File: src/rtl/fsbm_pkg.sv
// Shared types for the full-search block-matching datapath.
// SAD width, tracker FSM states and the motion-vector component type.
package fsbm_pkg;

    localparam int SAD_W    = 12;
    localparam int MV_W_DEF = 5;

    typedef enum logic [1:0] {
        IDLE   = 2'd0,
        SEARCH = 2'd1,
        DONE   = 2'd2
    } state_e;

    typedef logic signed [MV_W_DEF-1:0] mv_t;

endpackage

File: src/rtl/sad_pos_counter.sv
// Raster-order x/y candidate position counters, -SR..+SR per axis.
// x runs fastest; last_o marks the (+SR,+SR) corner.
module sad_pos_counter #(
    parameter int SR   = 7,
    parameter int MV_W = 5
) (
    input  logic                   clk,
    input  logic                   rst_n,
    input  logic                   load_i,
    input  logic                   adv_i,
    output logic signed [MV_W-1:0] x_o,
    output logic signed [MV_W-1:0] y_o,
    output logic                   last_o
);

    localparam logic signed [MV_W-1:0] POS = MV_W'(SR);
    localparam logic signed [MV_W-1:0] NEG = -POS;

    logic signed [MV_W-1:0] x_q, x_d;
    logic signed [MV_W-1:0] y_q, y_d;

    // Next position: reload on start, step in raster order on each accept.
    always_comb begin
        x_d = x_q;
        y_d = y_q;
        if (load_i) begin
            x_d = NEG;
            y_d = NEG;
        end else if (adv_i) begin
            if (x_q == POS) begin
                x_d = NEG;
                y_d = y_q + MV_W'(1);
            end else begin
                x_d = x_q + MV_W'(1);
            end
        end
    end

    // Position registers.
    always_ff @(posedge clk or negedge rst_n) begin
        if (!rst_n) begin
            x_q <= '0;
            y_q <= '0;
        end else begin
            x_q <= x_d;
            y_q <= y_d;
        end
    end

    assign x_o    = x_q;
    assign y_o    = y_q;
    assign last_o = (x_q == POS) && (y_q == POS);

endmodule

File: src/rtl/sad_min_tracker.sv
// Tracks the minimum SAD over a (2*SR+1)^2 full search and its offset.
// Optional SAD_EARLY_TERM_EN: a zero SAD ends the search at once.
module sad_min_tracker
    import fsbm_pkg::*;
#(
    parameter int SR   = 7,
    parameter int MV_W = 5
) (
    input  logic                   clk,
    input  logic                   rst_n,
    input  logic                   start,
    input  logic                   sad_valid,
    input  logic [SAD_W-1:0]       sad,
    output logic                   busy,
    output logic                   done,
    output logic [SAD_W-1:0]       best_sad,
    output logic signed [MV_W-1:0] best_mvx,
    output logic signed [MV_W-1:0] best_mvy
);

    state_e                 state_q;
    logic                   busy_q;
    logic                   done_q;
    logic                   first_q;
    logic [SAD_W-1:0]       min_sad_q;
    logic signed [MV_W-1:0] min_x_q;
    logic signed [MV_W-1:0] min_y_q;
    logic [SAD_W-1:0]       best_sad_q;
    logic signed [MV_W-1:0] best_x_q;
    logic signed [MV_W-1:0] best_y_q;

    logic                   launch;
    logic                   accept;
    logic                   take;
    logic                   zero_hit;
    logic                   finish;
    logic                   pos_last;
    logic signed [MV_W-1:0] pos_x;
    logic signed [MV_W-1:0] pos_y;
    logic [SAD_W-1:0]       min_sad_d;
    logic signed [MV_W-1:0] min_x_d;
    logic signed [MV_W-1:0] min_y_d;

    assign launch = (state_q == IDLE) && start;
    assign accept = (state_q == SEARCH) && sad_valid;
    assign take   = accept && (first_q || (sad < min_sad_q));

`ifdef SAD_EARLY_TERM_EN
    assign zero_hit = accept && (sad == '0);
`else
    assign zero_hit = 1'b0;
`endif

    assign finish = (accept && pos_last) || zero_hit;

    sad_pos_counter #(
        .SR   (SR),
        .MV_W (MV_W)
    ) u_pos (
        .clk    (clk),
        .rst_n  (rst_n),
        .load_i (launch),
        .adv_i  (accept),
        .x_o    (pos_x),
        .y_o    (pos_y),
        .last_o (pos_last)
    );

    // Running minimum including the candidate accepted this cycle.
    always_comb begin
        min_sad_d = min_sad_q;
        min_x_d   = min_x_q;
        min_y_d   = min_y_q;
        if (take) begin
            min_sad_d = sad;
            min_x_d   = pos_x;
            min_y_d   = pos_y;
        end
    end

    // Running-minimum registers; first accept loads unconditionally.
    always_ff @(posedge clk or negedge rst_n) begin
        if (!rst_n) begin
            first_q   <= 1'b0;
            min_sad_q <= '0;
            min_x_q   <= '0;
            min_y_q   <= '0;
        end else begin
            if (launch) begin
                first_q <= 1'b1;
            end else if (accept) begin
                first_q <= 1'b0;
            end
            min_sad_q <= min_sad_d;
            min_x_q   <= min_x_d;
            min_y_q   <= min_y_d;
        end
    end

    // Control FSM with registered busy/done and published result.
    always_ff @(posedge clk or negedge rst_n) begin
        if (!rst_n) begin
            state_q    <= IDLE;
            busy_q     <= 1'b0;
            done_q     <= 1'b0;
            best_sad_q <= '1;
            best_x_q   <= '0;
            best_y_q   <= '0;
        end else begin
            done_q <= 1'b0;
            unique case (state_q)
                IDLE: begin
                    if (start) begin
                        state_q <= SEARCH;
                        busy_q  <= 1'b1;
                    end
                end
                SEARCH: begin
                    if (finish) begin
                        state_q    <= DONE;
                        busy_q     <= 1'b0;
                        done_q     <= 1'b1;
                        best_sad_q <= min_sad_d;
                        best_x_q   <= min_x_d;
                        best_y_q   <= min_y_d;
                    end
                end
                DONE: begin
                    state_q <= IDLE;
                end
                default: begin
                    state_q <= IDLE;
                    busy_q  <= 1'b0;
                end
            endcase
        end
    end

    assign busy     = busy_q;
    assign done     = done_q;
    assign best_sad = best_sad_q;
    assign best_mvx = best_x_q;
    assign best_mvy = best_y_q;

endmodule

File: config.mk
export PLATFORM = ihp-sg13g2
export DESIGN_NAME = sad_min_tracker
export DESIGN_NICKNAME = d
export VERILOG_FILES = /design/src/rtl/fsbm_pkg.sv /design/src/rtl/sad_pos_counter.sv /design/src/rtl/sad_min_tracker.sv
export SDC_FILE = /design/constraint.sdc
export NUM_CORES = 1
export LEC_CHECK = 0
export ABC_AREA = 1
export BUFFER_PORTS_ARGS = -buffer_cell sg13g2_buf_2
export CORE_MARGIN = 35
export CORE_UTILIZATION = 61
export DETAILED_ROUTE_END_ITERATION = 8
export GPL_TIMING_DRIVEN = 0
export PLACE_DENSITY = 0.86
export SLEW_MARGIN = 40
export SYNTH_ARGS = -nofsm -noshare
export SYNTH_HDL_FRONTEND = slang
export SYNTH_SLANG_ARGS = --single-unit
File: constraint.sdc
create_clock -name clk -period 4.1 [get_ports clk]
set_clock_uncertainty 0.15 [all_clocks]
set_input_delay 0.82 -clock clk [delete_from_list [all_inputs] [get_ports clk]]
set_output_delay 0.82 -clock clk [all_outputs]
set_load 0.005 [all_outputs]
# Word level (Yosys, flattened, before mapping)
# Cells that the tools add are included.
# W data, S select, Z words.
# totals
regBits,59
input_bits,16
output_inout_bits,24
wordCells,54
# classes
n_addsub,2
magnitude_cmp,1
n_eq_ne,6
mux,19
bitwise,1
reduce_logical,13
# op_table
operator,count
$mux W5,8
$lt A12 B12 Y1,1
$mux W12,1
$add A5 B2 Y5 const B,2
$eq A5 B4 Y1 const B,2
$mux W1,6
$reduce_and A2 Y1,3
$logic_and A1 B1 Y1,5
$mux W2,2
$pmux W2 S2,1
$reduce_bool A2 Y1,2
$pmux W1 S3,1
$reduce_and A3 Y1,1
$eq A2 B1 Y1 const B,1
$eq A2 B2 Y1 const B,1
$logic_not A2 Y1,1
$ne A2 B1 Y1 const B,1
$ne A2 B2 Y1 const B,1
$logic_or A1 B1 Y1,1
$not A1 Y1,1

# Depth between registers and ports, before layout
# Gate-level depths: netlist of run 1.
# logic_depth
depth_word,5
mapped_depth,19
mapped_depth_nobuf,19

# Cells and area by module
# Synthesis of run 1 repeated with hierarchy kept, for this count alone.
# hier_totals
cells_unflattened,356
area_unflattened_um2,5370.5
# by_module_without_submodules
mod,n_inst,cells_each,area_per_inst_um2
sad_min_tracker,1,290,4372.6
sad_pos_counter,1,66,997.9

# Worst setup path before layout of run 1
# No wires, ideal clock.
# synth_path
kind,input to register
from,input port sad[3]
to,"register best_sad_q[3], in the netlist best_sad[3]"
t_arrival_ns,1.736
t_required_ns,3.833
slack_ns,2.097
path_stages,19
n_path_buf,1
cell_sequence,inv_4 nand2_2 nor2b_1 nor2_2 nand2_1 nand2_1 nand2_2 nand2_2 nand2_2 nand2_2 nand2_1 nand2_1 nand2_2 nand2_2 nand2_2 buf_8 nand2_2 nand3_1 nand2_1
# synth_via
elab_chain_cells,4
# synth_rtl
item,line,rtl
"start, declared",sad_min_tracker.sv:13,"input logic [SAD_W-1:0] sad,"
$lt A12 B12 Y1,sad_min_tracker.sv:46,assign take = accept && (first_q || (sad < min_sad_q));
$logic_or A1 B1 Y1,sad_min_tracker.sv:46,
$logic_and A1 B1 Y1,sad_min_tracker.sv:46,
$mux W12 *,sad_min_tracker.sv:74,if (take) begin
"end signal, assigned",sad_min_tracker.sv:123,best_sad_q <= min_sad_d;
"end, declared",sad_min_tracker.sv:28,logic [SAD_W-1:0] best_sad_q;
# Mark *: on every way between the ends. The rest lies on a longest branch, timed or not.
# A chain may end at the register's enable or synchronous reset.

# Worst setup path after layout of run 1
# layout_path
from,input port sad[1]
to,"register best_sad_q[1], in the netlist best_sad[1]"
# Same word-level chain as after synthesis.

==> load_flow_metrics.sql, run 1 <==
INSERT INTO impl_metrics (metric_group, metric, value, unit) VALUES
('outcome', 'outcome', 'finished with violations', ''),
('worst_setup_path', 'crit_cells', '20', ''),
('floorplan', 'floorplan.tapcells', '0', ''),
('floorplan', 'row_count', '23', ''),
('route', 'drt_wl_total', '9.81', 'mm'),
('worst_setup_path', 'worstSetupStartpointType', 'input pin', ''),
('logic_synthesis', 'yosys.cell_types.count', '27', ''),
('worst_setup_path', 'worst_r2r_path_depth', '20', ''),
('worst_setup_path', 'crit_arrival', '2.25', 'ns'),
('placement', 'port_buffers', '39', ''),
('worst_setup_path', 'cp_slowest_stage_delay', '0.24', 'ns'),
('logic_synthesis', 'synth.cell_area', '5190', 'um^2'),
('layout', 'finalCoreUtilization', '0.764', ''),
('placement', 'placement.setup.worst_slack', '1.57', 'ns'),
('worst_setup_path', 'timing.critical_path.to_type', 'flip-flop', ''),
('clocking', 'root_driver', 'sg13g2_buf_4', ''),
('route', 'detailedRoute.firstIterationViolations', '107', ''),
('worst_setup_path', 'worst_ep_required_time', '4.16', 'ns'),
('power_and_ir_drop', 'power_per_cell_area', '292', 'nW/um^2'),
('route', 'drt_pass1_iterations', '4', ''),
('grt', 'first_global_vias', '2374', ''),
('sta', 'final_max_slew_viol_count', '0', ''),
('grt', 'antenna_found_initial', '0', ''),
('sta', 'finalSetupViolCount', '0', ''),
('grt', 'grt_start_max_net_pins', '17', ''),
('worst_setup_path', 'critical_path_class', 'input pin to flip-flop', ''),
('route', 'drt-vias-per-instance', '5.71', ''),
('sta', 'hold_ws', '0.142', 'ns'),
('sta', 'final_critical_path_setup_slack', '1.91', 'ns'),
('worst_setup_path', 'crit_slowest_cell', 'sg13g2_buf_1', ''),
('floorplan', 'die-height', '162', 'um'),
('logic_synthesis', 'synth_sequential_area_ratio', '0.557', ''),
('route', 'average_wire_per_cell_in_the_routed_design', '23.8', 'um'),
('worst_setup_path', 'cp_top_family', 'simple AND/OR/NAND/NOR gates', ''),
('floorplan', 'placeableCoreArea', '8010', 'um^2'),
('route', 'antenna_violating_nets_post_route', '0', ''),
('worst_setup_path', 'critical_path.cell_chain', 'buf_2, nand2_1, a21oi_1, nand2_1, nand2_1, nand2_1, nand2_2, nand2_2, nand2_2, nand2_2, nand2_1, nand2_1, nand2_2, nand2_2, nand2_2, buf_8, buf_1, nand2_2, nand3_1, nand2_1', ''),
('placement', 'place_hpwl', '7.73', 'mm'),
('clocking', 'holdBufCountCts', '0', ''),
('outcome', 'failed_checks', 'fanout limit', ''),
('layout', 'final_layout_size_suffix_gt1_frac', '0.237', ''),
('layout', 'antenna-diode-count', '0', ''),
('worst_setup_path', 'critical_path.reg2reg.endpoint', 'best_sad[1]', ''),
('floorplan', 'floorplan.io_pins', '40', ''),
('worst_setup_path', 'timing.rr.start', 'min_sad_q[1]', ''),
('sta', 'setup_tns', '0', 'ns'),
('logic_synthesis', 'synth_nets', '347', ''),
('floorplan', 'die_footprint', '26300', 'um^2'),
('layout', 'areaGrowthSynthToFinish', '17.8', '%'),
('hold_path', 'min_path_type', 'flip-flop to flip-flop', ''),
('floorplan', 'floorplan.initialDensity', '0.648', ''),
('worst_setup_path', 'cp-endpoint', 'best_sad[1]', ''),
('sta', 'worst_slew_margin_rel', '0.891', ''),
('route', 'wirelength_metal2', '5.45', 'mm'),
('grt', 'global_route_total_overflow', '0', ''),
('clocking', 'cts_setup_buffers', '0', ''),
('worst_setup_path', 'reg2reg_slack', '2.25', 'ns'),
('worst_setup_path', 'startpoint', 'sad[1]', ''),
('sta', 'fanout_violations', '1', ''),
('grt', 'global_route_wire_length_before_repair', '15.1', 'mm'),
('sta', 'unrepaired_setup_endpoints_after_global_routing', 'no', ''),
('route', 'routed-via-count', '2357', ''),
('sta', 'hold_violations', '0', ''),
('power_and_ir_drop', 'leakage', '163', 'nW'),
('logic_synthesis', 'yosys_warning_total', '1', ''),
('logic_synthesis', 'synthCells', '331', ''),
('clocking', 'clock_tree.buffer_depth', '2', ''),
('worst_setup_path', 'crit_top_cell', 'sg13g2_nand2_2', ''),
('clocking', 'worst_skew_pair.late_latency', '0.33', 'ns'),
('sta', 'period_share', '0.533', ''),
('sta', 'fin_crit', '2.19', 'ns');
## where the power goes
part / switching, W / internal, W
Combinational: 0.000184 / 0.000142
Sequential: 0.0000514 / 0.000949
Clock: 0.000164 / 0.000297
## state kept, by name, summed over array words and instances, names as in the netlist, 2 cells and up
| name | flops |
|---|---|
| best_sad | 12 |
| min_sad_q | 12 |
| best_mvx | 5 |
| best_mvy | 5 |
| min_x_q | 5 |
| min_y_q | 5 |
| u_pos.x_o | 5 |
| u_pos.y_o | 5 |
| state_q | 2 |
## layout make-up
cell class	instances	area, um^2
flip-flops and latches	59	2890
multi-input cells	215	1910
fillers	328	1890
repair buffers	60	506
clock buffers	17	392
inverters	45	254
plain buffers	12	134
clock inverters	5	27.2
## worst min path at each step
stage | start | end | slack [ns] | cells past startpoint
after global placement | best_sad[5] | best_sad[5] | 0.13 | 2
after global routing | best_sad[7] | best_sad[7] | 0.16 | 2
after detailed placement | best_sad[2] | best_sad[2] | 0.13 | 2
final | best_mvy[4] | best_mvy[4] | 0.14 | 2
after CTS | best_sad[2] | best_sad[2] | 0.14 | 2
after floorplan | best_sad[0] | best_sad[0] | 0.12 | 2
## Yosys cell counts
library cell     number  area [um^2]
sg13g2_nand2_1       70          508
sg13g2_dfrbpq_1      59         2890
sg13g2_nand3_1       47          426
sg13g2_inv_1         42          229
sg13g2_nand2_2       21          229
sg13g2_nor2_1        17          123
sg13g2_and2_1         9         81.6
sg13g2_nand2b_2       8          116
sg13g2_o21ai_1        8         72.6
sg13g2_nand2b_1       7         63.5
sg13g2_a22oi_1        6         65.1
sg13g2_nor3_1         6         54.4
sg13g2_a21oi_1        5         45.4
sg13g2_buf_1          5         36.3
sg13g2_buf_2          4         36.3
sg13g2_nor2b_1        3         27.2
sg13g2_buf_8          2         47.2
sg13g2_inv_2          2         14.5
sg13g2_nor4_1         2         21.8
sg13g2_a21o_1         1         12.7
sg13g2_a21oi_2        1         14.5
sg13g2_buf_4          1         14.5
sg13g2_inv_4          1         10.9
sg13g2_nand4_1        1         10.9
sg13g2_nor2_2         1         10.9
sg13g2_nor3_2         1         16.3
sg13g2_xor2_1         1         14.5
## cells in the final DEF, fill, tap and decap left out, types with 2 or more instances in the layout
master / count
sg13g2_dfrbpq_1: 59
sg13g2_nand3_1: 47
sg13g2_nand2b_1: 7
sg13g2_inv_2: 2
sg13g2_nor3_1: 6
sg13g2_buf_4: 2
sg13g2_nand2b_2: 8
sg13g2_a21oi_1: 5
sg13g2_buf_2: 43
sg13g2_nor4_1: 2
sg13g2_buf_1: 26
sg13g2_nor2_1: 17
sg13g2_nand2_1: 70
sg13g2_inv_1: 47
sg13g2_and2_1: 9
sg13g2_nor2b_1: 3
sg13g2_a22oi_1: 6
sg13g2_buf_8: 18
sg13g2_nand2_2: 21
sg13g2_o21ai_1: 8
## logic make-up after synthesis
| logic type | Yosys count | share of synthesized area |
|---|---|---|
| AND/OR/NAND/NOR | 193 | 0.325 |
| flip-flops | 59 | 0.557 |
| buffers and inverters | 57 | 0.0748 |
| AO/OA/AOI/OAI | 21 | 0.0405 |
| XOR/XNOR | 1 | 0.00280 |
## routing by layer
layer,GRT usage,vias to the layer above,share of wire
Metal1,-,1256,-
Metal2,0.131,1045,0.56
Metal3,0.0799,56,0.42
Metal4,0,0,0.026
Metal5,0,-,0
## metrics by stage
step                cell area [um^2]  std cells  power [W]
floorplan                       5190        331    0.00124
global placement                5550        370    0.00130
detailed placement              5700        391    0.00133
CTS                             6120        413    0.00179
global route                    6120        413    0.00186
finish                          6120        413    0.00179
## tightest hold or removal path, cell delays in order, from the launching register on
cell,delay (ns)
sg13g2_dfrbpq_1,0.18
sg13g2_nand2_1,0.04
sg13g2_nand2_1,0.04
Power figures use the tool's default switching activity.
==> inputs of run 2 (changes only) <==
CORE_UTILIZATION = 57   (was 61)
PLACE_DENSITY = 0.81   (was 0.86)
clock period = 2.3 ns   (was 4.1 ns; I/O delays follow)
==> run 2 against run 1 <==
Net effect:
- the flow still finishes with violations (fanout limit)
- critical endpoint is now best_mvy[1]
- sequential power rose by 78%
- largest power group unchanged
- total power rose by 78%
- via count fell by 0.81%
==> load_flow_metrics.sql, run 2 (synthesis results as in run 1) <==
INSERT INTO impl_metrics (metric_group, metric, value, unit) VALUES
('outcome', 'outcome', 'finished with violations', ''),
('outcome', 'failed_checks', 'fanout limit', ''),
('route', 'antenna_violating_nets_post_route', '0', ''),
('worst_setup_path', 'cp_slowest_stage_delay', '0.24', 'ns'),
('route', 'drt-vias-per-instance', '5.66', ''),
('worst_setup_path', 'worstSetupStartpointType', 'flip-flop', ''),
('grt', 'global_route_wire_length_before_repair', '15.7', 'mm'),
('floorplan', 'floorplan.io_pins', '40', ''),
('sta', 'worst_slew_margin_rel', '0.888', ''),
('floorplan', 'floorplan.tapcells', '0', ''),
('floorplan', 'die-height', '165', 'um'),
('sta', 'max_clock_freq', '530', 'MHz'),
('sta', 'hold_violations', '0', ''),
('clocking', 'cts_setup_buffers', '0', ''),
('placement', 'gp_congestion', '0.502', ''),
('layout', 'most-common-layout-cells', 'sg13g2_nand2_1, sg13g2_dfrbpq_1, sg13g2_inv_1, sg13g2_nand3_1, sg13g2_buf_2', ''),
('clocking', 'clock_tree.buffer_depth', '2', ''),
('power_and_ir_drop', 'power_per_cell_area', '521', 'nW/um^2'),
('clocking', 'cts_tree', 'done', ''),
('power_and_ir_drop', 'leakage', '195', 'nW'),
('hold_path', 'min_path_type', 'flip-flop to flip-flop', ''),
('layout', 'nets', '426', ''),
('route', 'post-route-drc-count', '0', ''),
('floorplan', 'row_count', '24', ''),
('worst_setup_path', 'crit_arrival', '1.95', 'ns'),
('flow_run', 'timing.max_cap.violations', '0', ''),
('sta', 'unrepaired_setup_endpoints_after_global_routing', 'no', ''),
('power_and_ir_drop', 'irDropWorstVdd', '0.00357', 'V'),
('sta', 'period_share', '0.820', ''),
('sta', 'fanout_violations', '1', ''),
('floorplan', 'die_footprint', '27400', 'um^2'),
('layout', 'layout_commonest_cell', 'sg13g2_nand2_1', ''),
('clocking', 'clkTransAtPathRegs', '0.03', 'ns'),
('clocking', 'root_driver', 'sg13g2_buf_4', ''),
('placement', 'place_hpwl', '7.80', 'mm'),
('layout', 'final_non_filler_cells', '413', ''),
('clocking', 'worst_skew_pair.late_latency', '0.33', 'ns'),
('layout', 'seq_area', '2890', 'um^2'),
('layout', 'final.fill_count', '407', ''),
('placement', 'port_buffers', '39', ''),
('layout', 'areaGrowthSynthToFinish', '17.8', '%'),
('worst_setup_path', 'crit_path_max_fanout', '8', ''),
('worst_setup_path', 'crit_slowest_cell', 'sg13g2_buf_1', ''),
('grt', 'global_route_total_overflow', '0', ''),
('clocking', 'cts_repair_resize_count', '0', ''),
('sta', 'setup_tns', '0', 'ns'),
('worst_setup_path', 'worst_ep_required_time', '2.36', 'ns'),
('worst_setup_path', 'critical_path.cell_chain', 'inv_1, nand2_1, a21oi_1, nand2_1, nand2_1, nand2_1, nand2_2, nand2_2, nand2_2, nand2_2, nand2_1, nand2_1, nand2_2, nand2_2, nand2_2, buf_8, buf_1, nand2b_2, nand3_1, nand2_1', ''),
('floorplan', 'floorplan.initialDensity', '0.602', ''),
('clocking', 'tritoncts_num_sinks', '59', ''),
('route', 'detailedRoute.firstIterationViolations', '98', ''),
('worst_setup_path', 'critical_path_class', 'flip-flop to flip-flop', ''),
('clocking', 'cts-buffers-inserted', '17', ''),
('floorplan', 'placeableCoreArea', '8620', 'um^2'),
('clocking', 'number_of_levels_the_h_tree_was_split_into', '4', ''),
('sta', 'finalSetupViolCount', '0', ''),
('route', 'routed-via-count', '2338', ''),
('layout', 'antenna-diode-count', '0', ''),
('grt', 'antenna_found_initial', '0', ''),
('route', 'drt_pass1_iterations', '4', ''),
('clocking', 'holdBufCountCts', '0', ''),
('route', 'average_wire_per_cell_in_the_routed_design', '24.2', 'um'),
('sta', 'final_max_slew_viol_count', '0', ''),
('grt', 'grt_start_max_net_pins', '17', ''),
('placement', 'place.detailed.instances', '391', ''),
('floorplan', 'die_width', '165', 'um'),
('layout', 'multi_input_comb_area', '1910', 'um^2'),
('sta', 'fin_crit', '1.89', 'ns'),
('layout', 'final_layout_size_suffix_gt1_frac', '0.237', ''),
('worst_setup_path', 'timing.critical_path.to_type', 'flip-flop', ''),
('power_and_ir_drop', 'totalPowerFinal', '0.00319', 'W'),
('route', 'drt_wl_total', '9.98', 'mm'),
('grt', 'gr-usage-all-layers', '0.0525', ''),
('sta', 'worst_pin_slew', '0.282', 'ns'),
('grt', 'first_global_vias', '2365', '');
run 2: worst paths after layout:
kind	from	end	slack, ns	cells past startpoint
max in group asynchronous	rst_n	best_mvx[0]	1.11	4
setup reg to reg	min_sad_q[1]	best_mvy[1]	0.41	20
hold reg to reg	best_sad[2]	best_sad[2]	0.14	2
min in group asynchronous	rst_n	min_sad_q[3]	0.34	2
hold / removal	best_sad[2]	best_sad[2]	0.14	2
setup / recovery	min_sad_q[1]	best_mvy[1]	0.41	20
run 2: per-stage QoR:
stage | cell area, um^2 | setup WS (ns) | utilization | hold slack, ns
floorplan | 5190 | 0.657 | - | 0.121
global placement | 5550 | 0.430 | 0.643 | 0.131
finish | 6120 | 0.414 | 0.710 | 0.141
CTS | 6120 | 0.415 | 0.710 | 0.144
detailed placement | 5700 | 0.123 | 0.661 | 0.134
global route | 6120 | 0.221 | 0.710 | 0.159
run 2: layout make-up:
type,instances,share of cell area
buffer,12,0.0219
clock buffer,17,0.0641
clock inverter,5,0.00445
inverter,45,0.0415
multi-input combinational,215,0.313
sequential,59,0.472
timing repair buffer,60,0.0827
run 2: where the power goes:
part,switching [W],internal [W],total [W]
combinational,0.000333,0.000253,0.000585
clock,0.000292,0.000529,0.000822
sequential,0.0000901,0.00169,0.00178
run 2: layer usage:
metal,GRT usage,up-vias,wire length [um]
Metal5,0,-,0
Metal4,0,0,205
Metal3,0.0784,46,4160
Metal2,0.138,1034,5610
Metal1,-,1258,-
run 2: worst max-delay path: cells and delay by family, from the launching register on:
family / cells / cell delay, ns
AND/OR/NAND/NOR: 16 / 0.95
buffers and inverters: 3 / 0.39
flip-flops: 1 / 0.19
AO/OA/AOI/OAI: 1 / 0.11
==> inputs of run 3 (changes only) <==
ABC_AREA = 0   (was 1)
clock period = 1.9 ns   (was 2.3 ns; I/O delays follow)
==> run 3 against run 2 <==
Net effect:
- the flow still finishes with violations (fanout limit)
- largest cell class unchanged
- critical endpoint is now best_sad[3]
- largest power group unchanged
- maximum frequency grew 4.7%
- routed wire length is 7.4% higher
- total power increased by 19%
- highest routed layer unchanged
- register-to-register slack got worse by 0.31 ns
==> load_flow_metrics.sql, run 3 <==
INSERT INTO impl_metrics (metric_group, metric, value, unit) VALUES
('route', 'detailedRoute.firstIterationViolations', '164', ''),
('layout', 'final.fill_count', '398', ''),
('worst_setup_path', 'cp_top_family', 'buffers and inverters', ''),
('floorplan', 'die_width', '167', 'um'),
('layout', 'final_non_filler_cells', '382', ''),
('hold_path', 'worstHoldStart', 'sad[5]', ''),
('logic_synthesis', 'yosys_register_bits', '59', ''),
('sta', 'fin_crit', '1.80', 'ns'),
('clocking', 'cts-buffers-inserted', '17', ''),
('clocking', 'number_of_levels_the_h_tree_was_split_into', '4', ''),
('route', 'drt_pass1_iterations', '4', ''),
('placement', 'placement.setup.worst_slack', '-0.288', 'ns'),
('logic_synthesis', 'yosys_warning_total', '1', ''),
('worst_setup_path', 'crit_top_cell', 'sg13g2_buf_1', ''),
('worst_setup_path', 'worstSetupStartpointType', 'flip-flop', ''),
('route', 'drt-vias-per-instance', '6.24', ''),
('worst_setup_path', 'crit_arrival', '1.86', 'ns'),
('sta', 'period_share', '0.948', ''),
('route', 'antenna_violating_nets_post_route', '0', ''),
('placement', 'place.detailed.instances', '357', ''),
('worst_setup_path', 'worst_ep_required_time', '1.96', 'ns'),
('worst_setup_path', 'timing.rr.start', 'min_sad_q[2]', ''),
('clocking', 'worst_skew_pair.late_latency', '0.33', 'ns'),
('flow_run', 'timing.max_cap.violations', '0', ''),
('grt', 'grt_start_max_net_pins', '17', ''),
('worst_setup_path', 'crit_slowest_cell', 'sg13g2_dfrbpq_1', ''),
('floorplan', 'floorplan.io_pins', '40', ''),
('sta', 'unrepaired_setup_endpoints_after_global_routing', 'no', ''),
('floorplan', 'placeableCoreArea', '8750', 'um^2'),
('logic_synthesis', 'synth.area.top_cells', 'sg13g2_dfrbpq_1, sg13g2_mux2_1, sg13g2_nand3b_1, sg13g2_inv_1, sg13g2_a22oi_1', ''),
('placement', 'gp_congestion', '0.494', ''),
('outcome', 'failed_checks', 'fanout limit', ''),
('floorplan', 'die_footprint', '27700', 'um^2'),
('clocking', 'holdBufCountCts', '0', ''),
('floorplan', 'row_count', '24', ''),
('worst_setup_path', 'critical_path_class', 'flip-flop to flip-flop', ''),
('route', 'routed-via-count', '2385', ''),
('worst_setup_path', 'timing.critical_path.to_type', 'flip-flop', ''),
('sta', 'final_critical_path_setup_slack', '0.0987', 'ns'),
('route', 'post-route-drc-count', '0', ''),
('worst_setup_path', 'startpoint', 'min_sad_q[2]', ''),
('grt', 'first_global_vias', '2492', ''),
('floorplan', 'die-height', '167', 'um'),
('power_and_ir_drop', 'irDropWorstVdd', '0.00516', 'V'),
('logic_synthesis', 'synth_sequential_area_ratio', '0.544', ''),
('clocking', 'root_driver', 'sg13g2_buf_4', ''),
('sta', 'worst_slew_margin_rel', '0.877', ''),
('floorplan', 'floorplan.tapcells', '0', ''),
('logic_synthesis', 'yosys.area.top_type', 'sg13g2_dfrbpq_1', ''),
('layout', 'most-common-layout-cells', 'sg13g2_dfrbpq_1, sg13g2_buf_2, sg13g2_inv_1', ''),
('outcome', 'outcome', 'finished with violations', ''),
('placement', 'port_buffers', '39', ''),
('logic_synthesis', 'post-synth-top-count-cell', 'sg13g2_dfrbpq_1', ''),
('logic_synthesis', 'synthCells', '295', ''),
('sta', 'worst_pin_slew', '0.307', 'ns'),
('clocking', 'cts_tree', 'done', ''),
('power_and_ir_drop', 'power_per_cell_area', '604', 'nW/um^2'),
('sta', 'max_clock_freq', '555', 'MHz'),
('layout', 'antenna-diode-count', '0', ''),
('placement', 'place_hpwl', '8.17', 'mm'),
('sta', 'hold_violations', '0', ''),
('logic_synthesis', 'synth_top_cell_area_share', '0.544', ''),
('clocking', 'clkTransAtPathRegs', '0.03', 'ns'),
('grt', 'gr-usage-all-layers', '0.0532', ''),
('grt', 'antenna_found_initial', '0', ''),
('sta', 'fanout_violations', '1', ''),
('layout', 'nets', '395', ''),
('hold_path', 'min_path_type', 'input pin to flip-flop', ''),
('power_and_ir_drop', 'leakage', '196', 'nW'),
('layout', 'areaGrowthSynthToFinish', '18.4', '%'),
('worst_setup_path', 'worstPathBufferInverterCount', '4', ''),
('clocking', 'tritoncts_num_sinks', '59', ''),
('sta', 'final_max_slew_viol_count', '0', ''),
('worst_setup_path', 'cp_slowest_stage_delay', '0.23', 'ns'),
('logic_synthesis', 'synth.cell_area', '5310', 'um^2'),
('logic_synthesis', 'synthTopCellsByCount', 'sg13g2_dfrbpq_1, sg13g2_inv_1, sg13g2_nand3b_1, sg13g2_mux2_1, sg13g2_nand3_1', ''),
('worst_setup_path', 'crit_path_max_fanout', '8', ''),
('route', 'drt_wl_total', '10.7', 'mm'),
('sta', 'finalSetupViolCount', '0', ''),
('logic_synthesis', 'mean_post_synth_cell_area', '18.0', 'um^2'),
('grt', 'global_route_total_overflow', '0', ''),
('layout', 'final_layout_size_suffix_gt1_frac', '0.204', ''),
('clocking', 'clock_tree.buffer_depth', '2', ''),
('worst_setup_path', 'critical_path.cell_chain', 'nand3b_1, nand3_1, a221oi_1, a21o_1, buf_2, buf_1, buf_1, buf_1, nand3b_1, nand3_1', ''),
('logic_synthesis', 'synth_nets', '311', ''),
('layout', 'layout_commonest_cell', 'sg13g2_dfrbpq_1', ''),
('logic_synthesis', 'synth_top_flop_cell', 'sg13g2_dfrbpq_1', ''),
('floorplan', 'floorplan.initialDensity', '0.607', ''),
('grt', 'global_route_wire_length_before_repair', '16.6', 'mm'),
('logic_synthesis', 'yosys.cell_types.count', '31', ''),
('route', 'average_wire_per_cell_in_the_routed_design', '28.0', 'um');
==> run 3: cell types whose count changed after synthesis, moves of 6 or more <==
cell,change
sg13g2_nand3b_1,+27
sg13g2_and2_1,-6
sg13g2_inv_1,-7
sg13g2_a22oi_1,+11
sg13g2_nand2b_2,-8
sg13g2_nand2_1,-52
sg13g2_nand2_2,-21
sg13g2_mux2_1,+21
sg13g2_nand3_1,-27
sg13g2_nand2b_1,+7
==> run 3: kinds of logic after synthesis <==
kind of cell | count (synthesis) | share of synthesized area
xor+xnor | 8 | 0.0219
buf+inv | 49 | 0.0653
compound gates | 34 | 0.0679
simple gates | 124 | 0.229
flops | 59 | 0.544
mux | 21 | 0.0718
==> run 3: final cells by class <==
type / count / area, um^2 / share of cell area
Multi-Input combinational cell: 187 / 2070 / 0.330
Inverter: 36 / 209 / 0.0332
Sequential cell: 59 / 2890 / 0.459
Clock buffer: 17 / 392 / 0.0623
Clock inverter: 5 / 27.2 / 0.00433
Timing Repair Buffer: 65 / 561 / 0.0891
Buffer: 13 / 138 / 0.0219
==> run 3: routing by layer <==
layer / track usage / routed length, um / vias up
Metal5: 0 / 0 / -
Metal4: 0 / 344 / 0
Metal3: 0.0889 / 4910 / 74
Metal2: 0.128 / 5460 / 1087
Metal1: - / - / 1224
==> run 3: what timing repair did <==
item / 4_1_cts / 5_1_grt
resized for setup: 2 / 6
setup buffers: 1 / 2
endpoints found under the setup margin: 10 / 32
pin swaps: 1 / 1
==> run 3: final timing paths <==
path,depth (start not counted),endpoint,slack [ns]
max,10,best_sad[3],0.1
max reg2reg,10,best_sad[3],0.1
min in group asynchronous,2,min_sad_q[2],0.21
min,2,min_sad_q[5],0.10
min reg2reg,2,best_mvx[4],0.14
max in group asynchronous,4,u_pos.y_o[1],0.83
==> run 3: where the power goes <==
group | internal [W] | switching (W)
clock | 0.000641 | 0.000361
combinational | 0.000363 | 0.000298
sequential | 0.00199 | 0.000145
==> run 3: through the flow <==
| step | area (um^2) | setup TNS [ns] | total power, W | util | hold WS [ns] |
|---|---|---|---|---|---|
| floorplan | 5310 | 0 | 0.00260 | - | 0.120 |
| global placement | 5660 | 0 | 0.00274 | 0.647 | 0.125 |
| detailed placement | 5830 | -6.84 | 0.00279 | 0.666 | 0.125 |
| CTS | 6260 | 0 | 0.00380 | 0.715 | 0.0889 |
| global route | 6290 | 0 | 0.00394 | 0.719 | 0.0802 |
| finish | 6290 | 0 | 0.00380 | 0.719 | 0.100 |
